File: src/rtl/dcd_sched_pkg.sv
// Shared definitions for the decision scheduler: FSM encoding, variable value
// codes and the constant value written for every decision.
package dcd_sched_pkg;

    typedef enum logic [1:0] {
        ST_IDLE  = 2'b00,
        ST_SCAN  = 2'b01,
        ST_ISSUE = 2'b10,
        ST_DONE  = 2'b11
    } state_e;

    localparam logic [1:0] VAL_FREE  = 2'b00;
    localparam logic [1:0] VAL_FALSE = 2'b01;
    localparam logic [1:0] VAL_TRUE  = 2'b10;

    // Decisions always take the false phase and are never marked implied.
    localparam logic [2:0] DCD_VALUE = {VAL_FALSE, 1'b0};

    function automatic logic is_free(input logic [1:0] val);
        return val == VAL_FREE;
    endfunction

endpackage

File: src/rtl/dcd_sched_var_check.sv
// Free-entry test and one-hot index generation for the entry currently
// selected by the scan pointer.
module dcd_var_check
    import dcd_sched_pkg::*;
#(
    parameter int NUM_VARS = 8,
    parameter int WIDTH    = 3,
    parameter int PTR_W    = 3
) (
    input  logic [WIDTH-1:0]    entry_i,
    input  logic [PTR_W-1:0]    ptr_i,
    output logic                free_o,
    output logic [NUM_VARS-1:0] index_o
);

    // The implied flag has no bearing on whether a variable is free.
    logic unused_implied;
    assign unused_implied = entry_i[0];

    assign free_o  = is_free(entry_i[2:1]);
    assign index_o = NUM_VARS'(1) << ptr_i;

endmodule

File: src/rtl/dcd_sched.sv
// Decision scheduler: on request, scans the variable list one entry per cycle
// and presents the first free variable as a decision with a valid/ack handshake.
module dcd_sched
    import dcd_sched_pkg::*;
#(
    parameter int NUM_VARS = 8,
    parameter int WIDTH    = 3,
    parameter int LVL_W    = 4
) (
    input  logic                      clk,
    input  logic                      rst_n,
    input  logic                      start_i,
    input  logic [NUM_VARS*WIDTH-1:0] value_i,
    input  logic                      dcd_ack_i,
    input  logic                      bkt_valid_i,
    input  logic [LVL_W-1:0]          bkt_level_i,
    output logic                      dcd_valid_o,
    output logic [NUM_VARS-1:0]       dcd_index_o,
    output logic [WIDTH-1:0]          dcd_value_o,
    output logic [LVL_W-1:0]          level_o,
    output logic                      busy_o,
    output logic                      done_o,
    output logic                      all_assigned_o
);

    localparam int               PTR_W    = (NUM_VARS > 1) ? $clog2(NUM_VARS) : 1;
    localparam logic [PTR_W-1:0] PTR_LAST = PTR_W'(NUM_VARS - 1);
    localparam logic [LVL_W-1:0] LVL_MAX  = '1;

    state_e                state_q, state_d;
    logic [PTR_W-1:0]      ptr_q, ptr_d;
    logic [NUM_VARS-1:0]   index_q, index_d;
    logic [LVL_W-1:0]      level_q, level_d;
    logic                  all_assigned_q, all_assigned_d;

    logic [WIDTH-1:0]      cur_entry;
    logic                  cur_free;
    logic [NUM_VARS-1:0]   cur_index;

    assign cur_entry = value_i[ptr_q*WIDTH +: WIDTH];

    dcd_var_check #(
        .NUM_VARS (NUM_VARS),
        .WIDTH    (WIDTH),
        .PTR_W    (PTR_W)
    ) u_var_check (
        .entry_i  (cur_entry),
        .ptr_i    (ptr_q),
        .free_o   (cur_free),
        .index_o  (cur_index)
    );

    always_comb begin
        // NOTE: every variable gets a default first so no path leaves it unassigned (no latches).
        state_d        = state_q;
        ptr_d          = ptr_q;
        index_d        = index_q;
        level_d        = level_q;
        all_assigned_d = all_assigned_q;

        if (bkt_valid_i) begin
            // Backtrack wins over start and ack, and never produces done.
            level_d = bkt_level_i;
            index_d = '0;
            state_d = ST_IDLE;
        end else begin
            unique case (state_q)
                ST_IDLE: begin
                    if (start_i) begin
                        ptr_d          = '0;
                        all_assigned_d = 1'b0;
                        state_d        = ST_SCAN;
                    end
                end
                ST_SCAN: begin
                    if (cur_free) begin
                        index_d = cur_index;
                        state_d = ST_ISSUE;
                    end else if (ptr_q == PTR_LAST) begin
                        all_assigned_d = 1'b1;
                        state_d        = ST_DONE;
                    end else begin
                        ptr_d = ptr_q + 1'b1;
                    end
                end
                ST_ISSUE: begin
                    if (dcd_ack_i) begin
                        level_d = (level_q == LVL_MAX) ? level_q : level_q + 1'b1;
                        index_d = '0;
                        state_d = ST_DONE;
                    end
                end
                ST_DONE: begin
                    state_d = ST_IDLE;
                end
                default: begin
                    state_d = ST_IDLE;
                end
            endcase
        end
    end

    // NOTE: sequential state uses non-blocking assignments so all flops update together.
    always_ff @(posedge clk or negedge rst_n) begin
        if (!rst_n) begin
            state_q        <= ST_IDLE;
            ptr_q          <= '0;
            index_q        <= '0;
            level_q        <= '0;
            all_assigned_q <= 1'b0;
        end else begin
            state_q        <= state_d;
            ptr_q          <= ptr_d;
            index_q        <= index_d;
            level_q        <= level_d;
            all_assigned_q <= all_assigned_d;
        end
    end

    assign dcd_valid_o    = (state_q == ST_ISSUE);
    assign dcd_index_o    = index_q;
    assign dcd_value_o    = WIDTH'(DCD_VALUE);
    assign level_o        = level_q;
    assign busy_o         = (state_q != ST_IDLE);
    assign done_o         = (state_q == ST_DONE);
    assign all_assigned_o = all_assigned_q;

endmodule

File: config.mk
export PLATFORM = asap7
export DESIGN_NAME = dcd_sched
export DESIGN_NICKNAME = d
export VERILOG_FILES = /design/src/rtl/dcd_sched_pkg.sv /design/src/rtl/dcd_sched_var_check.sv /design/src/rtl/dcd_sched.sv
export SDC_FILE = /design/constraint.sdc
export NUM_CORES = 1
export LEC_CHECK = 0
export ABC_AREA = 1
export BUFFER_PORTS_ARGS = -buffer_cell BUFx4_ASAP7_75t_R
export CAP_MARGIN = 10
export CORE_UTILIZATION = 40
export CORNER = TC
export DETAILED_ROUTE_END_ITERATION = 7
export HOLD_SLACK_MARGIN = 15.0
export PLACE_DENSITY_LB_ADDON = 0.2
export SYNTH_ARGS = -nofsm -noshare
export SYNTH_HDL_FRONTEND = slang
export SYNTH_HIERARCHICAL = 1
export SYNTH_MINIMUM_KEEP_SIZE = 0
export SYNTH_SLANG_ARGS = --single-unit
File: constraint.sdc
# times in ps, capacitances in fF
create_clock -name clk -period 450 [get_ports clk]
set_input_delay 0 -clock clk [delete_from_list [all_inputs] [get_ports clk]]
set_output_delay 0 -clock clk [all_outputs]
set_load 3 [all_outputs]
==> results of run 1 <==
[metal layers]
layer	track usage	up-vias	part of all wire
M7	0	-	0
M6	0	0	0
M5	0.0237	0	0.058
M4	0.0223	34	0.089
M3	0.116	75	0.49
M2	0.116	897	0.36
M1	-	710	-
[per-stage QoR]
stage / power, mW / util
2_1_floorplan: 0.300 / -
3_3_place_gp: 0.304 / 0.480
5_1_grt: 0.360 / 0.523
4_1_cts: 0.347 / 0.523
3_5_place_dp: 0.305 / 0.480
6_report: 0.344 / 0.523
[state kept, by name, summed over array words and instances (netlist names)]
signal          flops
dcd_index_o         8
level_o             4
ptr_q               3
state_q             2
all_assigned_o      1
[power groups by stage]
stage | combinational (mW) | clock, mW | sequential, mW
6_report | 0.236 | 0.0302 | 0.0784
2_1_floorplan | 0.237 | 0 | 0.0631
5_1_grt | 0.249 | 0.0317 | 0.0801
3_3_place_gp | 0.224 | 0 | 0.0801
3_5_place_dp | 0.224 | 0 | 0.0802
4_1_cts | 0.238 | 0.0306 | 0.0789
[repair_timing]
item,in CTS,in global routing
gates resized for setup,0,0
hold buffers,31,0
endpoints found under the hold margin,30,0
[cell type report]
type,count,area (sq um)
Fill cell,354,29.4
Multi-Input combinational cell,119,14.1
Sequential cell,18,6.82
Timing Repair Buffer,73,6.52
Inverter,34,1.90
Tap cell,58,1.69
Tie cell,21,0.919
Clock buffer,4,0.394
[how the worst min path moves through the flow]
stage	start	to	slack (ps)	depth (start not counted)
after floorplan	rst_n	all_assigned_o	-21	0
after global placement	rst_n	dcd_index_o[6]	10	1
after CTS	start_i	ptr_q[0]	21	7
final	start_i	ptr_q[0]	22	7
after global routing	start_i	ptr_q[0]	23	7
after detailed placement	rst_n	dcd_index_o[3]	10	1
[critical path, stage by stage (launching register included)]
cell and delay (ps):
DFFASRHQNx1_ASAP7_75t_R 69, INVx2_ASAP7_75t_R 48, NAND2x1_ASAP7_75t_R 27, AOI21x1_ASAP7_75t_R 14, OAI21x1_ASAP7_75t_R 21, NAND2x1_ASAP7_75t_R 12, NOR2x1_ASAP7_75t_R 20, INVx1_ASAP7_75t_R 23
NOR2x1_ASAP7_75t_R 21, NOR2x1_ASAP7_75t_R 22, NAND2x2_ASAP7_75t_R 20, NOR2x1_ASAP7_75t_R 19, AOI21x1_ASAP7_75t_R 17
==> metrics.txt, run 1 <==
# TYPE chip_impl_metric gauge
chip_impl_info{name="run_status",value="finished clean"} 1
chip_impl_metric{name="clock.fmax",unit="MHz"} 2840
chip_impl_metric{name="vias",unit=""} 1716
chip_impl_metric{name="gp_routability_congestion",unit=""} 0.548
chip_impl_metric{name="power_density",unit="mW/mm^2"} 10700
chip_impl_metric{name="wire_length_reported_by_the_detailed_router",unit="microns"} 415
chip_impl_info{name="holdCritPathClass",value="input pin to flop"} 1
chip_impl_metric{name="net-switching-power",unit="mW"} 0.186
chip_impl_metric{name="wl_per_cell",unit="microns"} 1.27
chip_impl_metric{name="syn_to_final_growth",unit="%"} 28.5
chip_impl_metric{name="syn_area_per_cell",unit="sq um"} 0.133
chip_impl_metric{name="finish.cell_count_without_fillers",unit=""} 327
chip_impl_metric{name="cts-htree-levels",unit=""} 1
chip_impl_metric{name="min_period",unit="ps"} 352
chip_impl_metric{name="p_sw_frac",unit=""} 0.541
chip_impl_metric{name="die_x",unit="microns"} 9.93
chip_impl_metric{name="drt-vias-per-instance",unit=""} 5.25
chip_impl_metric{name="tightestPinTransition",unit="ps"} 142
chip_impl_metric{name="maximum_number_of_pins_on_one_net_before_global_route_repair",unit=""} 19
chip_impl_info{name="cp-startpoint",value="ptr_q[0]"} 1
chip_impl_metric{name="dpl.cell_count",unit=""} 292
chip_impl_metric{name="worstPathRequired",unit="ps"} 481
chip_impl_info{name="crit_path_end",value="ptr_q[2]"} 1
chip_impl_metric{name="critical_path.max_fanout",unit=""} 12
chip_impl_metric{name="worst_skew_pair.late_latency",unit="ps"} 46
chip_impl_metric{name="power.clock.fraction",unit=""} 0.088
chip_impl_metric{name="overall_die_height",unit="microns"} 9.93
chip_impl_metric{name="grt_util_all_layers",unit=""} 0.0570
chip_impl_info{name="crit_path_end_kind",value="flop"} 1
chip_impl_metric{name="clk_pin_slew_worst_paths",unit="ps"} 34
chip_impl_info{name="crit-reg2reg-launch",value="ptr_q[0]"} 1
chip_impl_metric{name="setup_viol",unit=""} 0
chip_impl_metric{name="route.detailed.drc",unit=""} 0
chip_impl_metric{name="fin_skew",unit="ps"} 3.49
chip_impl_info{name="critical_path.startpoint_type",value="flop"} 1
chip_impl_metric{name="ys_warn_count",unit=""} 33
chip_impl_metric{name="pin_count",unit=""} 52
chip_impl_metric{name="cp.arrival",unit="ps"} 384
chip_impl_metric{name="m2_length",unit="microns"} 148
chip_impl_info{name="cts.root.buffer_cell",value="BUFx2_ASAP7_75t_R"} 1
chip_impl_metric{name="timing.setup.tns",unit="ps"} 0
chip_impl_metric{name="grt_pass1_vias",unit=""} 1727
chip_impl_metric{name="first_iteration_detailed_routing_drc_count",unit=""} 24
chip_impl_info{name="tritoncts",value="built"} 1
chip_impl_metric{name="cts.path.max_buffers",unit=""} 2
chip_impl_metric{name="die-area",unit="sq um"} 98.5
chip_impl_metric{name="ant_nets",unit=""} 0
chip_impl_info{name="layout_commonest_cell",value="BUFx4_ASAP7_75t_R"} 1
chip_impl_metric{name="p_seq_frac",unit=""} 0.228
chip_impl_metric{name="dpl-instance-area",unit="sq um"} 29.6
chip_impl_metric{name="fin_crit_sh",unit=""} 0.783
chip_impl_metric{name="p_int",unit="mW"} 0.158
chip_impl_metric{name="finalHoldWorstSlack",unit="ps"} 21.8
chip_impl_metric{name="wire_length_of_the_first_global_routing_pass",unit="microns"} 729
chip_impl_info{name="timing_worst_setup_path_type",value="flop to flop"} 1
chip_impl_info{name="r2r_end",value="ptr_q[2]"} 1
chip_impl_metric{name="cts_made_buffers",unit=""} 3
chip_impl_info{name="final_cell_mix",value="40 x BUFx4_ASAP7_75t_R, 34 x BUFx2_ASAP7_75t_R, 32 x NAND2x1_ASAP7_75t_R"} 1
chip_impl_metric{name="placement.setup.worst_slack",unit="ps"} 94.2
chip_impl_metric{name="globalRoute.totalOverflow",unit=""} 0
chip_impl_metric{name="combPwrFrac",unit=""} 0.685
chip_impl_metric{name="max_slew_margin",unit=""} 0.556
chip_impl_metric{name="m3_wirelength",unit="microns"} 205
chip_impl_metric{name="final_hold_viol_count",unit=""} 0
chip_impl_metric{name="timing_max_transition_violations_final",unit=""} 0
chip_impl_metric{name="diodes",unit=""} 0
chip_impl_metric{name="design_area",unit="sq um"} 32.3
chip_impl_metric{name="clock_sinks",unit=""} 18
chip_impl_metric{name="dp_hpwl",unit="microns"} 312
chip_impl_metric{name="netlist_area",unit="sq um"} 25.1
chip_impl_metric{name="first_pass_iters",unit=""} 2
chip_impl_metric{name="starting_density_of_the_core",unit=""} 0.407
chip_impl_metric{name="routed-wl-m4",unit="microns"} 37
chip_impl_metric{name="drv_cap",unit=""} 0
chip_impl_metric{name="r2r_worst_path_depth",unit=""} 12
chip_impl_metric{name="syn-instance-count",unit=""} 189
chip_impl_metric{name="final_critical_path_setup_slack",unit="ps"} 97.7
chip_impl_metric{name="static_leakage_power",unit="nW"} 24.1
chip_impl_metric{name="placeableCoreArea",unit="sq um"} 61.7
chip_impl_info{name="rsz0062_at_grt",value="no"} 1
chip_impl_metric{name="ir_drop_worst_case_vdd",unit="mV"} 2.28
chip_impl_metric{name="port-buffer-count",unit=""} 40
chip_impl_metric{name="r2r_setup_slack",unit="ps"} 98
chip_impl_metric{name="cts_post_setup_buffers_inserted",unit=""} 0
chip_impl_metric{name="num-nets-final",unit=""} 303
chip_impl_metric{name="floorplan.rows",unit=""} 29
chip_impl_metric{name="final_layout_size_suffix_gt1_frac",unit=""} 0.398
Power figures use the tool's default switching activity.
==> inputs of run 2 (changes only) <==
==> constraint.sdc (replaced) <==
# times in ps, capacitances in fF
create_clock -name clk -period 320 [get_ports clk]
set_input_delay 0 -clock clk [delete_from_list [all_inputs] [get_ports clk]]
set_output_delay 0 -clock clk [all_outputs]
set_load 3 [all_outputs]
==> run 2 against run 1 <==
- setup slack got worse by 92 ps
- count of clock-buffer cells in the layout stayed put
- total power increased by 49%
- wire length is 0.48% lower
- cell count grew 2.1%
- clock power grew 43%
- sequential power grew 34%
- register-to-register slack got worse by 92 ps
- die area unchanged
- core utilization increased by 1.5 points
- highest routed layer unchanged
==> metrics.txt, run 2 (synthesized netlist as in run 1, its figures left out) <==
# TYPE chip_impl_metric gauge
chip_impl_metric{name="gp_routability_congestion",unit=""} 0.548
chip_impl_metric{name="cp.arrival",unit="ps"} 345
chip_impl_metric{name="cp_slowest_stage_delay",unit="ps"} 81
chip_impl_metric{name="globalRoute.totalOverflow",unit=""} 0
chip_impl_metric{name="grt_pass1_vias",unit=""} 1792
chip_impl_info{name="timing_worst_setup_path_type",value="flop to flop"} 1
chip_impl_metric{name="worst_skew_pair.late_latency",unit="ps"} 47
chip_impl_metric{name="multi_input_comb_area",unit="sq um"} 14.1
chip_impl_metric{name="power_density",unit="mW/mm^2"} 15500
chip_impl_metric{name="seq_area",unit="sq um"} 6.82
chip_impl_metric{name="wl_per_cell",unit="microns"} 1.24
chip_impl_metric{name="pin_count",unit=""} 52
chip_impl_metric{name="num-nets-final",unit=""} 310
chip_impl_metric{name="timing_max_transition_violations_final",unit=""} 0
chip_impl_info{name="cp_slowest_cell",value="DFFASRHQNx1_ASAP7_75t_R"} 1
chip_impl_metric{name="min_period",unit="ps"} 315
chip_impl_metric{name="cts-htree-levels",unit=""} 1
chip_impl_metric{name="fin_crit_sh",unit=""} 0.983
chip_impl_metric{name="utilization",unit=""} 0.538
chip_impl_metric{name="dpl-instance-area",unit="sq um"} 30.3
chip_impl_metric{name="ant_nets",unit=""} 0
chip_impl_info{name="path_cells",value="BUFx6f, NAND2x1, AOI21x1, OAI21x1, NAND2x1, NOR2x1, INVx1, NOR2x1, NOR2x1, NAND2x2, NOR2x2, AOI21x1"} 1
chip_impl_metric{name="floorplan.rows",unit=""} 29
chip_impl_metric{name="overall_die_height",unit="microns"} 9.93
chip_impl_metric{name="design_area",unit="sq um"} 33.2
chip_impl_metric{name="worstPathRequired",unit="ps"} 350
chip_impl_metric{name="route.detailed.drc",unit=""} 0
chip_impl_info{name="dominant_cell_type_by_count_on_the_critical_path",value="NOR2x1_ASAP7_75t_R"} 1
chip_impl_metric{name="ir_drop_worst_case_vdd",unit="mV"} 3.24
chip_impl_metric{name="drt-vias-per-instance",unit=""} 5.20
chip_impl_metric{name="placeableCoreArea",unit="sq um"} 61.7
chip_impl_metric{name="static_leakage_power",unit="nW"} 25.7
chip_impl_metric{name="port-buffer-count",unit=""} 40
chip_impl_metric{name="flip_flop_count_of_the_largest_register_after_layout",unit=""} 8
chip_impl_metric{name="setup_viol",unit=""} 0
chip_impl_metric{name="max_slew_margin",unit=""} 0.666
chip_impl_metric{name="vias",unit=""} 1737
chip_impl_metric{name="critical_path.max_fanout",unit=""} 7
chip_impl_metric{name="maximum_number_of_pins_on_one_net_before_global_route_repair",unit=""} 19
chip_impl_metric{name="die_x",unit="microns"} 9.93
chip_impl_metric{name="grt_util_all_layers",unit=""} 0.0557
chip_impl_info{name="layout_commonest_cell",value="BUFx4_ASAP7_75t_R"} 1
chip_impl_metric{name="power.total",unit="mW"} 0.514
chip_impl_metric{name="clk_pin_slew_worst_paths",unit="ps"} 35
chip_impl_metric{name="timing.setup.tns",unit="ps"} 0
chip_impl_info{name="tritoncts",value="built"} 1
chip_impl_info{name="critical_path.startpoint_type",value="flop"} 1
chip_impl_metric{name="wire_length_reported_by_the_detailed_router",unit="microns"} 413
chip_impl_metric{name="final_layout_size_suffix_gt1_frac",unit=""} 0.417
chip_impl_metric{name="diodes",unit=""} 0
chip_impl_metric{name="cts_made_buffers",unit=""} 3
chip_impl_metric{name="cts.path.max_buffers",unit=""} 2
chip_impl_metric{name="die-area",unit="sq um"} 98.5
chip_impl_metric{name="dp_hpwl",unit="microns"} 318
chip_impl_metric{name="syn_to_final_growth",unit="%"} 32.1
chip_impl_metric{name="wire_length_of_the_first_global_routing_pass",unit="microns"} 723
chip_impl_info{name="run_status",value="finished clean"} 1
chip_impl_metric{name="first_iteration_detailed_routing_drc_count",unit=""} 19
chip_impl_info{name="cts.root.buffer_cell",value="BUFx2_ASAP7_75t_R"} 1
chip_impl_metric{name="first_pass_iters",unit=""} 2
chip_impl_metric{name="clock_sinks",unit=""} 18
chip_impl_metric{name="tightestPinTransition",unit="ps"} 107
chip_impl_metric{name="starting_density_of_the_core",unit=""} 0.407
chip_impl_metric{name="final_hold_viol_count",unit=""} 0
chip_impl_info{name="crit_path_end_kind",value="flop"} 1
chip_impl_metric{name="fin_skew",unit="ps"} 3.21
chip_impl_metric{name="drv_cap",unit=""} 0
chip_impl_info{name="holdCritPathClass",value="input pin to flop"} 1
chip_impl_info{name="rsz0062_at_grt",value="yes"} 1
chip_impl_metric{name="nFillCells",unit=""} 353
chip_impl_info{name="final_cell_mix",value="40 x BUFx4_ASAP7_75t_R, 33 x BUFx2_ASAP7_75t_R, 32 x NAND2x1_ASAP7_75t_R"} 1
chip_impl_metric{name="clock.fmax",unit="MHz"} 3180
## run 2: changes by cell type in the layout (fill, tap and decap cells not counted), sizes merged
| cell | change |
|---|---|
| BUF | +7 |
## run 2: per-stage QoR
stage          hold WS (ps)  std cells  worst slack, ps
4_1_cts                20.8        332             2.38
6_report               22.6        334             5.41
5_1_grt                24.2        334            -5.12
3_5_place_dp           9.72        298             4.04
3_3_place_gp           10.0        298             6.53
2_1_floorplan         -21.2        208             12.8
## run 2: final cells by class
type,instances,area share
tie,21,0.0277
multi-input combinational,119,0.425
timing repair buffer,80,0.222
sequential,18,0.205
clock buffer,4,0.0119
inverter,34,0.0571
tap,58,0.0509
## run 2: worst max-delay path: cells and delay by family, from the launching register on
family,cells,cell delay [ps]
flip-flops,1,81
AO/OA/AOI/OAI,3,44
buffers and inverters,2,47
AND/OR/NAND/NOR,7,123
## run 2: worst paths after layout
check | end | cells after the start | slack [ps] | start
max in group asynchronous | ptr_q[2] | 5 | 269 | rst_n
min reg2reg | dcd_index_o[5] | 1 | 54 | dcd_index_o[5]
max | all_assigned_o | 12 | 5 | ptr_q[0]
max reg2reg | all_assigned_o | 12 | 5 | ptr_q[0]
min | level_o[3] | 5 | 23 | bkt_valid_i
min in group asynchronous | dcd_index_o[6] | 5 | 24 | rst_n
## run 2: routing by layer
metal	vias to the layer above	global-route usage	wire, microns
M6	0	0	0
M4	29	0.0186	30
M1	724	-	-
M3	70	0.110	200
M5	0	0.0255	25
M7	-	0	0
M2	914	0.118	156
## run 2: timing repair
| item | CTS | global route |
|---|---|---|
| setup buffers | 0 | 1 |
| hold endpoints to repair | 36 | 0 |
| setup endpoints to repair | 0 | 3 |
| hold buffers | 30 | 0 |
| resized for setup | 0 | 3 |
## run 2: power breakdown
group	switching [mW]	leakage [nW]	internal (mW)	total [mW]
clock	0.0230	0.443	0.0202	0.0431
sequential	0.0312	2.78	0.0739	0.105
combinational	0.215	22.4	0.151	0.366
==> inputs of run 3 (changes only) <==
==> constraint.sdc (replaced) <==
# times in ps, capacitances in fF
create_clock -name clk -period 310 [get_ports clk]
set_input_delay 62 -clock clk [delete_from_list [all_inputs] [get_ports clk]]
set_output_delay 62 -clock clk [all_outputs]
set_load 3 [all_outputs]
==> run 3 against run 2 <==
- setup slack improved by 0.42 ps
- critical endpoint unchanged
- largest cell class unchanged
- sequential power is essentially flat
- via count decreased by 4.0%
- count of clock-buffer cells in the layout did not move
- register-to-register slack hardly changed
==> metrics.txt, run 3 (synthesized netlist as in run 1, its figures left out) <==
# TYPE chip_impl_metric gauge
chip_impl_info{name="run_status",value="finished clean"} 1
chip_impl_info{name="cts.root.buffer_cell",value="BUFx2_ASAP7_75t_R"} 1
chip_impl_metric{name="power_density",unit="mW/mm^2"} 16800
chip_impl_metric{name="setup_viol",unit=""} 0
chip_impl_info{name="critical_path.startpoint_type",value="flop"} 1
chip_impl_metric{name="cp.arrival",unit="ps"} 337
chip_impl_metric{name="max_slew_margin",unit=""} 0.701
chip_impl_metric{name="first_iteration_detailed_routing_drc_count",unit=""} 18
chip_impl_metric{name="fin_skew",unit="ps"} 3.96
chip_impl_metric{name="die_x",unit="microns"} 9.93
chip_impl_metric{name="num-nets-final",unit=""} 290
chip_impl_metric{name="pin_count",unit=""} 52
chip_impl_metric{name="ir_drop_worst_case_vdd",unit="mV"} 4.27
chip_impl_metric{name="nFillCells",unit=""} 372
chip_impl_info{name="final_cell_mix",value="40 x BUFx4_ASAP7_75t_R, 32 x NAND2x1_ASAP7_75t_R, 29 x OAI21x1_ASAP7_75t_R"} 1
chip_impl_metric{name="timing.setup.tns",unit="ps"} 0
chip_impl_metric{name="clk_pin_slew_worst_paths",unit="ps"} 35
chip_impl_metric{name="route.detailed.drc",unit=""} 0
chip_impl_metric{name="flip_flop_count_of_the_largest_register_after_layout",unit=""} 8
chip_impl_metric{name="critical_path.max_fanout",unit=""} 4
chip_impl_metric{name="die-area",unit="sq um"} 98.5
chip_impl_metric{name="worstPathRequired",unit="ps"} 343
chip_impl_metric{name="wire_length_reported_by_the_detailed_router",unit="microns"} 401
chip_impl_metric{name="maximum_number_of_pins_on_one_net_before_global_route_repair",unit=""} 19
chip_impl_metric{name="drv_cap",unit=""} 0
chip_impl_metric{name="wire_length_of_the_first_global_routing_pass",unit="microns"} 703
chip_impl_info{name="holdCritPathClass",value="input pin to async pin"} 1
chip_impl_metric{name="design_area",unit="sq um"} 31.9
chip_impl_metric{name="finalHoldWorstSlack",unit="ps"} 29.8
chip_impl_metric{name="cts.path.max_buffers",unit=""} 2
chip_impl_info{name="tritoncts",value="built"} 1
chip_impl_metric{name="dpl-instance-area",unit="sq um"} 30.7
chip_impl_metric{name="gp_routability_congestion",unit=""} 0.549
chip_impl_metric{name="drt-vias-per-instance",unit=""} 5.31
chip_impl_metric{name="static_leakage_power",unit="nW"} 24.8
chip_impl_metric{name="timing_max_transition_violations_final",unit=""} 0
chip_impl_metric{name="vias",unit=""} 1667
chip_impl_metric{name="grt_util_all_layers",unit=""} 0.0536
chip_impl_metric{name="clock.fmax",unit="MHz"} 3290
chip_impl_info{name="layout_commonest_cell",value="BUFx4_ASAP7_75t_R"} 1
chip_impl_metric{name="tightestPinTransition",unit="ps"} 95.6
chip_impl_metric{name="first_pass_iters",unit=""} 2
chip_impl_metric{name="floorplan.rows",unit=""} 29
chip_impl_metric{name="worst_skew_pair.late_latency",unit="ps"} 46
chip_impl_metric{name="placeableCoreArea",unit="sq um"} 61.7
chip_impl_info{name="timing_worst_setup_path_type",value="flop to flop"} 1
chip_impl_metric{name="wl_per_cell",unit="microns"} 1.28
chip_impl_metric{name="ant_nets",unit=""} 0
chip_impl_metric{name="globalRoute.totalOverflow",unit=""} 0
chip_impl_metric{name="grt_pass1_vias",unit=""} 1692
chip_impl_metric{name="clock_sinks",unit=""} 18
chip_impl_info{name="crit_path_end_kind",value="flop"} 1
chip_impl_metric{name="fin_crit_sh",unit=""} 0.981
chip_impl_metric{name="cts-htree-levels",unit=""} 1
chip_impl_metric{name="final_hold_viol_count",unit=""} 0
chip_impl_info{name="rsz0062_at_grt",value="yes"} 1
chip_impl_metric{name="cts_made_buffers",unit=""} 3
chip_impl_metric{name="starting_density_of_the_core",unit=""} 0.407
chip_impl_metric{name="port-buffer-count",unit=""} 40
chip_impl_metric{name="min_period",unit="ps"} 304
chip_impl_metric{name="final_layout_size_suffix_gt1_frac",unit=""} 0.371
chip_impl_metric{name="utilization",unit=""} 0.517
chip_impl_metric{name="r2r_worst_path_depth",unit=""} 12
chip_impl_metric{name="overall_die_height",unit="microns"} 9.93
chip_impl_metric{name="syn_to_final_growth",unit="%"} 27.1
chip_impl_metric{name="dp_hpwl",unit="microns"} 323
chip_impl_metric{name="diodes",unit=""} 0
-- run 3: cell count changes in the layout (fill, tap and decap cells not counted) --
cell                previous run  this run
BUFx6f_ASAP7_75t_R             4         5
BUFx2_ASAP7_75t_R             33         4
BUFx3_ASAP7_75t_R              6        14
-- run 3: power breakdown --
group | total (mW) | switching [mW] | internal, mW | leakage (nW)
logic | 0.391 | 0.229 | 0.162 | 21.6
clock network | 0.0439 | 0.0231 | 0.0208 | 0.443
registers | 0.103 | 0.0268 | 0.0763 | 2.78
-- run 3: layer usage --
metal | part of all wire | GRT usage | wire, microns
M7 | 0 | 0 | 0
M6 | 0 | 0 | 0
M5 | 0.062 | 0.0224 | 25
M4 | 0.077 | 0.0153 | 31
M3 | 0.46 | 0.103 | 186
M2 | 0.39 | 0.120 | 158
-- run 3: final cells by class --
type	count	area [sq um]	share of cell area
inverter	34	1.90	0.0593
multi-input combinational	119	14.1	0.442
tap	58	1.69	0.0529
sequential	18	6.82	0.214
timing repair buffer	60	6.11	0.191
tie	21	0.919	0.0288
clock buffer	4	0.394	0.0123
-- run 3: critical path: stages, from the launching register on --
cell	delay, ps
DFFASRHQNx1_ASAP7_75t_R	83
BUFx3_ASAP7_75t_R	35
OAI21x1_ASAP7_75t_R	15
AOI21x1_ASAP7_75t_R	12
OAI21x1_ASAP7_75t_R	15
NAND2x1_ASAP7_75t_R	12
NOR2x1_ASAP7_75t_R	15
INVx1_ASAP7_75t_R	14
NOR2x1_ASAP7_75t_R	16
NOR2x1_ASAP7_75t_R	18
NAND2x2_ASAP7_75t_R	22
NOR2x2_ASAP7_75t_R	16
AOI21x1_ASAP7_75t_R	15
-- run 3: worst paths after layout --
check / startpoint / slack [ps] / end
worst max-delay path: ptr_q[0] / 6 / all_assigned_o
worst min-delay path: rst_n / 30 / dcd_index_o[3]
worst max register to register: ptr_q[0] / 6 / all_assigned_o
worst min register to register: dcd_index_o[5] / 54 / dcd_index_o[5]
max in group asynchronous: rst_n / 261 / state_q[1]
min in group clk: bkt_level_i[3] / 40 / level_o[3]
-- run 3: stage by stage --
stage | power (mW) | setup slack [ps] | std cells
after global routing | 0.561 | -5.77 | 314
after CTS | 0.522 | -0.803 | 309
after global placement | 0.472 | -3.96 | 302
after detailed placement | 0.473 | -2.59 | 302
final | 0.538 | 5.83 | 314
after floorplan | 0.436 | 2.76 | 208
-- run 3: timing repair --
| item | 4_1_cts | 5_1_grt |
|---|---|---|
| gates cloned | 0 | 1 |
| pin swaps | 0 | 14 |
| gates resized for setup | 0 | 3 |
| setup endpoints to repair | 2 | 14 |
| hold endpoints to repair | 1 | 0 |
| hold buffers | 1 | 0 |
| setup buffers | 2 | 4 |
